## config.mk

```make
export PLATFORM = ihp-sg13g2
export DESIGN_NAME = fsfifo_ctl
export DESIGN_NICKNAME = d
export VERILOG_FILES = /design/src/rtl/fifo_pkg.sv /design/src/rtl/fifo_ram.sv /design/src/rtl/fsfifo_ctl.sv
export SDC_FILE = /design/constraint.sdc
export NUM_CORES = 1
export LEC_CHECK = 0
export ABC_CLOCK_PERIOD_IN_PS = 2220
export BUFFER_PORTS_ARGS = -buffer_cell sg13g2_buf_4
export CORE_UTILIZATION = 60
export CTS_CLUSTER_DIAMETER = 50
export CTS_CLUSTER_SIZE = 4
export DETAILED_ROUTE_END_ITERATION = 8
export GPL_ROUTABILITY_DRIVEN = 0
export PLACE_DENSITY = 0.83
export REMOVE_ABC_BUFFERS = 1
export SETUP_SLACK_MARGIN = 0.1
export SLEW_MARGIN = 20
export SYNTH_ARGS = -nofsm -noshare
export SYNTH_HDL_FRONTEND = slang
export SYNTH_SLANG_ARGS = --single-unit
```

## constraint.sdc

```tcl
create_clock -name clk_i -period 2.22 [get_ports clk_i]
set_input_delay 0.444 -clock clk_i [delete_from_list [all_inputs] [get_ports clk_i]]
set_output_delay 0.444 -clock clk_i [all_outputs]
set_load 0.05 [all_outputs]
```

## src/rtl/fifo_pkg.sv

```systemverilog
// Shared definitions for the bridge-datapath FIFOs: read-mode selectors,
// FWFT output-stage state encodings and an elaboration-time depth check.
package fifo_pkg;

    localparam int FIFO_MODE_STD  = 0;
    localparam int FIFO_MODE_FWFT = 1;

    typedef enum logic [1:0] {
        FWFT_EMPTY  = 2'd0,
        FWFT_HEAD   = 2'd1,
        FWFT_STREAM = 2'd2
    } fwft_state_t;

    function automatic bit is_pow2_depth(input int n);
        return (n >= 2) && ((n & (n - 1)) == 0);
    endfunction

endpackage

```

## src/rtl/fifo_ram.sv

```systemverilog
// Simple dual-port RAM: one synchronous write port and one synchronous read
// port with read enable; the read register holds its value while re is low.
module fifo_ram #(
    parameter int WIDTH = 32,
    parameter int DEPTH = 16,
    parameter int AW    = $clog2(DEPTH)
) (
    input  logic             clk_i,
    input  logic             we,
    input  logic [AW-1:0]    waddr,
    input  logic [WIDTH-1:0] wdata,
    input  logic             re,
    input  logic [AW-1:0]    raddr,
    output logic [WIDTH-1:0] rdata
);

    // NOTE: the array and its read register carry no reset so they map onto
    // block RAM; control logic around it guarantees stale words are never used.
    logic [WIDTH-1:0] mem [DEPTH];

    always_ff @(posedge clk_i) begin
        if (we) begin
            mem[waddr] <= wdata;
        end
    end

    always_ff @(posedge clk_i) begin
        if (re) begin
            rdata <= mem[raddr];
        end
    end

endmodule

```

## src/rtl/fsfifo_ctl.sv

```systemverilog
// Single-clock FIFO with selectable standard / first-word-fall-through read,
// run-time almost flags and sticky overflow/underflow error flags.
module fsfifo_ctl
    import fifo_pkg::*;
#(
    parameter  int WIDTH = 32,
    parameter  int DEPTH = 16,
    parameter  int FWFT  = FIFO_MODE_STD,
    localparam int AW    = $clog2(DEPTH)
) (
    input  logic             clk_i,
    input  logic             reset_i,
    input  logic             wr_i,
    input  logic [WIDTH-1:0] wr_data_i,
    input  logic             rd_i,
    output logic [WIDTH-1:0] rd_data_o,
    output logic             rd_valid_o,
    output logic             full_o,
    output logic             empty_o,
    output logic [AW:0]      filled_o,
    input  logic [AW:0]      afull_thresh_i,
    input  logic [AW:0]      aempty_thresh_i,
    output logic             almost_full_o,
    output logic             almost_empty_o,
    output logic             overflow_o,
    output logic             underflow_o,
    input  logic             clear_err_i
);

    if (!is_pow2_depth(DEPTH)) begin : g_bad_depth
        $error("fsfifo_ctl: DEPTH must be a power of two and at least 2");
    end
    if (FWFT != FIFO_MODE_STD && FWFT != FIFO_MODE_FWFT) begin : g_bad_mode
        $error("fsfifo_ctl: FWFT must be 0 or 1");
    end

    localparam logic [AW:0] CAP = (AW + 1)'(DEPTH);

    logic [AW:0]      wr_ptr, rd_ptr, rd_ptr_nxt, count, ram_used;
    logic             wr_acc, rd_acc;
    logic             ram_we, ram_rd_adv, ram_re;
    logic [WIDTH-1:0] ram_q, fwd_data, head_src;
    logic             fwd_sel;
    fwft_state_t      state;

    assign full_o         = (count == CAP);
    assign empty_o        = (count == '0);
    assign filled_o       = count;
    assign almost_full_o  = (count >= afull_thresh_i);
    assign almost_empty_o = (count <= aempty_thresh_i);

    assign wr_acc   = wr_i && !full_o;
    assign rd_acc   = rd_i && !empty_o;
    assign ram_used = wr_ptr - rd_ptr;

    // NOTE: every output of a combinational block gets a default first so no
    // path can leave it unassigned and infer a latch.
    always_comb begin
        ram_we     = wr_acc;
        ram_rd_adv = rd_acc;
        if (FWFT == FIFO_MODE_FWFT) begin
            ram_we     = wr_acc && !((state == FWFT_EMPTY) ||
                                     (state == FWFT_HEAD && rd_acc));
            ram_rd_adv = rd_acc && (state == FWFT_STREAM);
        end
    end

    // The RAM is addressed one step ahead, so its output always shows the
    // current head word; a write landing on that address is forwarded instead.
    assign rd_ptr_nxt = ram_rd_adv ? rd_ptr + 1'b1 : rd_ptr;
    assign ram_re     = ram_we || ram_rd_adv;
    assign head_src   = fwd_sel ? fwd_data : ram_q;

    fifo_ram #(
        .WIDTH (WIDTH),
        .DEPTH (DEPTH),
        .AW    (AW)
    ) u_ram (
        .clk_i (clk_i),
        .we    (ram_we),
        .waddr (wr_ptr[AW-1:0]),
        .wdata (wr_data_i),
        .re    (ram_re),
        .raddr (rd_ptr_nxt[AW-1:0]),
        .rdata (ram_q)
    );

    // NOTE: sequential state uses non-blocking assignments so every register
    // samples pre-edge values regardless of block evaluation order.
    always_ff @(posedge clk_i) begin
        if (reset_i) begin
            wr_ptr      <= '0;
            rd_ptr      <= '0;
            count       <= '0;
            fwd_sel     <= 1'b0;
            overflow_o  <= 1'b0;
            underflow_o <= 1'b0;
        end else begin
            if (ram_we)     wr_ptr <= wr_ptr + 1'b1;
            rd_ptr <= rd_ptr_nxt;
            if (wr_acc && !rd_acc)      count <= count + 1'b1;
            else if (!wr_acc && rd_acc) count <= count - 1'b1;
            if (ram_re) begin
                fwd_sel <= ram_we && (wr_ptr[AW-1:0] == rd_ptr_nxt[AW-1:0]);
            end
            if (clear_err_i) begin
                overflow_o  <= 1'b0;
                underflow_o <= 1'b0;
            end else begin
                if (wr_i && full_o)  overflow_o  <= 1'b1;
                if (rd_i && empty_o) underflow_o <= 1'b1;
            end
        end
    end

    always_ff @(posedge clk_i) begin
        if (ram_re) begin
            fwd_data <= wr_data_i;
        end
    end

    always_ff @(posedge clk_i) begin
        if (reset_i) begin
            state      <= FWFT_EMPTY;
            rd_data_o  <= '0;
            rd_valid_o <= 1'b0;
        end else if (FWFT == FIFO_MODE_FWFT) begin
            case (state)
                FWFT_EMPTY: begin
                    if (wr_acc) begin
                        rd_data_o  <= wr_data_i;
                        rd_valid_o <= 1'b1;
                        state      <= FWFT_HEAD;
                    end
                end
                FWFT_HEAD: begin
                    if (rd_acc && wr_acc) begin
                        rd_data_o <= wr_data_i;
                    end else if (rd_acc) begin
                        rd_valid_o <= 1'b0;
                        state      <= FWFT_EMPTY;
                    end else if (wr_acc) begin
                        state <= FWFT_STREAM;
                    end
                end
                FWFT_STREAM: begin
                    if (rd_acc) begin
                        rd_data_o <= head_src;
                        if (!wr_acc && ram_used == (AW + 1)'(1)) begin
                            state <= FWFT_HEAD;
                        end
                    end
                end
                default: begin
                    state      <= FWFT_EMPTY;
                    rd_valid_o <= 1'b0;
                end
            endcase
        end else begin
            rd_valid_o <= rd_acc;
            if (rd_acc) begin
                rd_data_o <= head_src;
            end
        end
    end

endmodule

```

* After elaboration in Yosys (flattened, before gate mapping)
Memory sizes are Yosys's and may differ from the RTL's. A register that Yosys moved wholly into a read port is not among the register bits.
Index checks and enable logic that the tools add are counted.
** Storage, ports and cells
- Flip-flop bits (word level) :: 83
- Memory bits (writable) :: 512
- Input bits :: 47
- Logic and storage cells :: 40
- Memories kept :: 1
** Memories
- u_ram.mem :: depth 16, bits a word 32, rd ports 1, clocked after memory_dff 1, wr ports 1, RTL line fifo_ram.sv:19 : logic [WIDTH-1:0] mem [DEPTH];
** Cells by class
- Add/sub/neg operators :: 4
- Magnitude comparators :: 2
- Eq/ne operators :: 2
- Multiplexer cells :: 6
- Reduce and logical (&&, ||, !) cells :: 15
** Operators with widths (number)
- $mux W32 :: 1
- $add A5 B1 Y5 const B :: 3
- $mux W5 :: 2
- $logic_and A1 B1 Y1 :: 7
- $eq A5 B5 Y1 const B :: 1
- $ge A5 B5 Y1 :: 1
- $le A5 B5 Y1 :: 1
- $logic_not A5 Y1 :: 1
- $sub A5 B1 Y5 const B :: 1
- $eq A4 B4 Y1 :: 1
- $logic_not A1 Y1 :: 4
- $mux W4 :: 1
- $mux W1 :: 2
- $reduce_bool A2 Y1 :: 1
- $reduce_or A2 Y1 :: 1
- $logic_or A1 B1 Y1 :: 1

* Logic depth before layout (Yosys ltp)
Gate-level depths: netlist of the first run.
- Word-level depth :: 7
- Depth in mapped cells :: 13
- Depth with buffers taken out :: 7

* Modules after synthesis
Synthesis of the first run repeated with hierarchy kept, for this count alone.
** Second synthesis, totals
- Cells, all modules :: 2258
- Area total of the unflattened synthesis :: 55140.8 sq um
** By module, submodules not included
- fifo_ram :: times used 1, cells each 1866, area an instance 47783.4 sq um, seq. area each 26649.9 sq um
- fsfifo_ctl :: times used 1, cells each 392, area an instance 7357.4 sq um, seq. area each 3968.1 sq um

* Least setup slack after synthesis of the first run
No wires, ideal clock.
- Kind :: reg2reg
- Start point :: register count[0] (netlist: filled_o[0])
- End point :: register u_ram.rdata[10], read port of u_ram.mem
- Data arrival time :: 1.634 ns
- Required time :: 2.082 ns
- Path slack :: 0.448 ns
- Stages on the path, launching flop included :: 13
- Clock period less this slack :: 1.772 ns
- Cell sequence :: dfrbpq_1 buf_16 or4_1 buf_4 o21ai_1 buf_4 buf_8 buf_4 nor3_1 or4_1 o21ai_1 nand3_1 a221oi_1
** On the way
- Cells in the longest elaborated chain, start to end :: 4
** Ends and longest elaborated chain
- start, declared :: RTL line fsfifo_ctl.sv:39 : logic [AW:0] wr_ptr, rd_ptr, rd_ptr_nxt, count, ram_used;
- start signal, assigned :: RTL line fsfifo_ctl.sv:101 : if (wr_acc && !rd_acc) count <= count + 1'b1;
- start signal, assigned :: RTL line fsfifo_ctl.sv:102 : else if (!wr_acc && rd_acc) count <= count - 1'b1;
- $logic_not A5 Y1 / $eq A5 B5 Y1 (equally long branches) :: RTL line fsfifo_ctl.sv:47, fsfifo_ctl.sv:46
- $logic_not A1 Y1, on equally long branches :: RTL line fsfifo_ctl.sv:53, fsfifo_ctl.sv:52
- $logic_and A1 B1 Y1, on equally long branches :: RTL line fsfifo_ctl.sv:53, fsfifo_ctl.sv:52
- $mux W4 / $logic_or A1 B1 Y1 (equally long branches) :: RTL line fsfifo_ctl.sv:70, fsfifo_ctl.sv:71
- end, declared :: RTL line fifo_ram.sv:14 : output logic [WIDTH-1:0] rdata
Parallel ways exist; a longest one is shown, timed or not.
A chain may end at the register's enable or synchronous reset.

* Worst setup path in the final report of the first run
- Start point :: register count[0] (netlist: filled_o[0])
- End point :: register u_ram.rdata[30], read port of u_ram.mem
The elaborated chain is that of the path after synthesis.

==> results of run 1 <==
## registers in the layout, indices dropped and copies added (netlist names)
signal	cells
rd_data_o	32
overflow_o	1
wr_ptr	4
fwd_data	32
u_ram.rdata	32
fwd_sel	1
rd_valid_o	1
rd_ptr	4
underflow_o	1
u_ram.mem	512
filled_o	5
## area by class of cell
type / instances / area, um2 / share of cell area
clock buffers: 209 / 9480 / 0.123
inverters: 22 / 122 / 0.00158
multi-input cells: 1936 / 26800 / 0.348
flip-flops and latches: 625 / 30600 / 0.399
tie cells: 625 / 4540 / 0.0591
repair buffers: 548 / 5230 / 0.0682
clock inverters: 10 / 56.2 / 0.000732
## per-layer routing
metal | routed length, um | track usage
Metal5 | 76 | 0
Metal4 | 11000 | 0.0130
Metal3 | 57100 | 0.208
Metal2 | 70800 | 0.366
## worst paths after layout
check	startpoint	end	depth (start not counted)
worst max register to register	filled_o[0]	u_ram.rdata[30]	8
worst min-delay path	clear_err_i	overflow_o	2
worst max-delay path	filled_o[0]	u_ram.rdata[30]	8
worst min register to register	u_ram.rdata[29]	u_ram.rdata[29]	2
## critical path, delay by kind of cell, from the launching register on
family / cells / cell delay [ns]
buf+inv: 2 / 0.51
simple gates: 3 / 0.62
flops: 1 / 0.22
compound gates: 3 / 0.63
## logic make-up after synthesis
group / Yosys count
simple gates: 817
mux: 764
flops: 625
buf+inv: 351
compound gates: 338
xor+xnor: 17
other cells: 1
## timing repair
| item | 4_1_cts | 5_1_grt |
|---|---|---|
| setup buffers | 4 | 10 |
| gates resized for setup | 1 | 14 |
| pin swaps | 2 | 5 |
| setup endpoints to repair | 54 | 100 |
## placed cells by master (no fill, tap or decap), types with 2 or more instances in the layout
master,instances
nor2b_1,8
nor2_1,154
inv_1,30
or2_1,4
dfrbpq_1,625
nand2_1,90
nand4_1,32
a221oi_1,33
a21oi_2,2
mux4_1,105
nand2b_1,64
buf_1,321
nor4_1,11
and3_1,7
nor2_2,3
o21ai_1,163
or4_1,27
a21oi_1,122
nand3b_1,4
mux2_1,659
buf_8,17
inv_2,2
buf_2,100
tiehi,625
and2_1,101
xor2_1,6
buf_4,110
buf_16,209
a21o_1,3
xnor2_1,11
nor3_1,149
nand3_1,159
a22oi_1,15
## through the flow
step	total power [uW]	setup slack (ns)	hold slack (ns)	instance area (um2)	util
floorplan	23300	-10.91	0.270	62000	-
global placement	25400	0.0834	0.286	67100	0.674
detailed placement	25700	0.000765	0.298	67100	0.674
CTS	44400	0.132	0.135	76700	0.770
global route	45800	0.0264	0.132	76800	0.772
finish	44700	0.0773	0.184	76800	0.772
## report_power, final
| group | internal [uW] | total [uW] | switching [uW] |
|---|---|---|---|
| logic | 3400 | 7660 | 4260 |
| registers | 17600 | 18400 | 825 |
| clock network | 13700 | 18600 | 4930 |
==> out/qor.yml, run 1 <==
grt_pass1_vias: 26700
diodes: 0
floorplan.initialDensity: 0.609
maxClockFrequency_ghz: 0.467
cts_sinks: 625
wl_per_cell_um: 35.0
antenna_found_initial: 0
synth_top_cell_by_area: "dfrbpq_1"
critical-path-max-stage-delay_ns: 0.32
fin_nets: 4013
synth.top_cells.by_area: "dfrbpq_1, mux2_1, mux4_1"
hold_violations: 0
worstHoldPathType: "in -> reg"
clockBufferDepth: 4
area_growth_syn_to_layout_pct: 26.7
hpwl_um: 94600
hold_buffers: 0
drv_slew: 0
yosys_warnings: 1
htree_levels: 5
worstPathMaxFanout: 8
cts_tree: "built"
setup_violations: 0
crit_path_end_kind: "register"
grt-ovfl-total: 0
drcViolationCount: 0
synthMostInstantiatedCell: "mux2_1"
finalClockSkew_ns: 0.0105
cts_buffers: 208
die-area_um2: 124000
violations: "max-fanout violations"
synth_simple_gate_area_frac: 0.120
coreArea_um2: 99500
synth_seq_cells: 625
setup-tns-final_ns: 0
drv_cap: 0
syn_avg_cell_area_um2: 20.8
grt_max_degree: 17
ir_drop_uv: 29900
boundaryPins: 91
rows: 83
die_height_um: 353
ys_seq_area_frac: 0.505
path_cells: "or4_1 -> o21ai_1 -> buf_1 -> buf_1 -> nor2_1 -> o21ai_1 -> nand3_1 -> a221oi_1"
via_count: 27100
critPathLaunchType: "register"
wirelength_um: 139000
fp.dieW_um: 353
synthXorXnorAreaFrac: 0.00407
outcome: "finished with violations"
synth_ff_type: "dfrbpq_1"
worstPathRequired_ns: 2.46
synth.area.mux_share: 0.263
fillers: 3407
stdcell_count: 3975
clk_latency_ns: 0.40
synth.top_cell.area_share: 0.505
rsz0062_at_grt: "yes"
synth_compound_gate_area_share: 0.0543
drt_iter0_markers: 2165
min_period_ns: 2.14
placed_cells: 3742
min_period_over_period: 0.965
crit_path_top_delay_cell: "or4_1"
syn_inst: 2913
ant_nets: 0
r2r_slack_ns: 0.08
netlist_area_um2: 60600
critical_path_arrival_ns: 2.38
taps: 0
track_usage: 0.142
relSlewSlack: 0.803
drv_fanout: 1
powerDensity_nw_per_um2: 582
port_buffers: 90
clkTransAtPathRegs_ns: 0.02
synth.distinct_cells: 36
leakagePower_uw: 2.15
synth.top_cells.by_count: "mux2_1, dfrbpq_1, buf_1"
setup.worst_path.class: "reg -> reg"
drive_above_1_share: 0.112
cts_root_buffer: "buf_16"
via_per_inst: 6.83
synth_comb_area_leader: "multiplexers"
worstMarginPinSlew_ns: 0.494
grt_pass1_wl_um: 209000
drt_pre_antenna_iters: 5
No activity file was read; power rests on OpenSTA's default activity.
==> inputs of run 2 (changes only) <==
- CORE_MARGIN: not set -> 20
- CORE_UTILIZATION: 60 -> 53
- PLACE_DENSITY: 0.83 -> 0.75
- TNS_END_PERCENT: not set -> 10
==> run 2 against run 1 <==
  * The run still ends with max-fanout violations unresolved
  * Count of clock-buffer cells in the layout increased by 2
  * Via count decreased by 5.4%
  * Sequential share of layout area decreased by 0.10 points
  * Setup slack about the same
  * Register-to-register slack about the same
  * Wire length decreased by 5.3%
  * Critical endpoint is now u_ram.rdata[18]
==> out/qor.yml, run 2 (synthesized netlist as in run 1, its figures left out) <==
outcome: "finished with violations"
violations: "max-fanout violations"
drv_slew: 0
ir_drop_uv: 17200
min_period_over_period: 0.965
drive_above_1_share: 0.112
rows: 88
rsz0062_at_grt: "yes"
drt_pre_antenna_iters: 7
fp.dieW_um: 378
layout_common_cells: "mux2_1, dfrbpq_1, tiehi, buf_1, buf_16"
floorplan.initialDensity: 0.539
critPathLaunchType: "register"
finalClockSkew_ns: 0.0171
fin_nets: 4022
setup_slack_ns: 0.0770
seq_area_um2: 30600
diodes: 0
area_growth_syn_to_layout_pct: 27.1
die-area_um2: 143000
multi_input_area_um2: 26800
relSlewSlack: 0.807
taps: 0
maxClockFrequency_ghz: 0.467
stdcell_count: 3989
critical_path_arrival_ns: 2.39
powerDensity_nw_per_um2: 579
crit_path_top_delay_cell: "or4_1"
clk_latency_ns: 0.41
worstPathRequired_ns: 2.47
critical-path-max-stage-delay_ns: 0.32
boundaryPins: 91
drcViolationCount: 0
dp_slack_ns: 0.0754
largest-register: "u_ram.mem"
clockBufferDepth: 4
grt_pass1_vias: 26100
grt_max_degree: 17
drt_iter0_markers: 1540
htree_levels: 5
port_buffers: 90
placed_cells: 3752
cts_root_buffer: "buf_16"
leakagePower_uw: 2.89
grt_pass1_wl_um: 199000
grt-ovfl-total: 0
coreArea_um2: 112000
setup_violations: 0
worstPathMaxFanout: 8
worstHoldPathType: "in -> reg"
wl_per_cell_um: 33.0
total_power_uw: 44600
via_count: 25700
die_height_um: 378
path_cells: "or4_1 -> o21ai_1 -> buf_4 -> buf_1 -> buf_2 -> nor3_1 -> or4_1 -> o21ai_1 -> nand3_1 -> a221oi_1"
drv_cap: 0
wirelength_um: 132000
cts_sinks: 625
clkTransAtPathRegs_ns: 0.02
cts_tree: "built"
drv_fanout: 1
fillers: 4699
min_period_ns: 2.14
antenna_found_initial: 2
hpwl_um: 94700
ant_nets: 0
via_per_inst: 6.44
cts_buffers: 210
layout_commonest_cell: "mux2_1"
crit_path_end_kind: "register"
setup.worst_path.class: "reg -> reg"
worstMarginPinSlew_ns: 0.484
hold_violations: 0
largest_register_ffs: 512
track_usage: 0.118
run 2: changes by cell type in the layout (fill, tap and decap cells not counted), sizes merged:
cell  change
inv       +5
buf       +9
run 2: per-layer routing:
metal / global-route usage / wire [um] / up-vias / share of wire
Metal5: 0 / 108 / - / 0.00082
Metal3: 0.184 / 56300 / 984 / 0.43
Metal4: 0.00562 / 6520 / 14 / 0.050
Metal1: - / - / 12700 / -
Metal2: 0.294 / 68600 / 12000 / 0.52
run 2: repair_timing:
| action | 4_1_cts | 5_1_grt |
|---|---|---|
| setup buffers | 0 | 11 |
| pin swaps | 0 | 5 |
| cloned | 0 | 0 |
| setup endpoints to repair | 28 | 59 |
| hold buffers | 0 | 0 |
| hold endpoints to repair | 0 | 0 |
| gates resized for setup | 1 | 8 |
run 2: through the flow:
stage                     area, um2   util  hold slack [ns]  TNS, ns
after floorplan               62000      -            0.270  -940.43
after global placement        67200  0.598            0.281        0
after detailed placement      67200  0.598            0.279        0
after CTS                     76900  0.684            0.120        0
after global routing          77000  0.685            0.144        0
final                         77000  0.685            0.184        0
run 2: critical path, delay by kind of cell (launching register included):
kind / cells / cell delay (ns)
AO/OA/AOI/OAI: 3 / 0.53
flip-flops: 1 / 0.24
buffers and inverters: 3 / 0.52
AND/OR/NAND/NOR: 4 / 0.70
run 2: power breakdown:
group / switching [uW] / internal, uW / total, uW
Clock: 4880 / 13800 / 18700
Combinational: 4100 / 3430 / 7530
Sequential: 808 / 17600 / 18400
run 2: final timing paths:
kind	to	slack, ns	cells past startpoint	start
setup reg to reg	u_ram.rdata[18]	0.08	10	filled_o[3]
hold reg to reg	underflow_o	0.29	2	underflow_o
hold / removal	underflow_o	0.18	2	clear_err_i
setup / recovery	u_ram.rdata[18]	0.08	10	filled_o[3]
run 2: layout make-up:
class	count	share of cell area
Clock inverter	15	0.00115
Clock buffer	211	0.124
Sequential cell	625	0.398
Tie cell	625	0.0589
Multi-Input combinational cell	1936	0.347
Timing Repair Buffer	555	0.0690
Inverter	22	0.00158
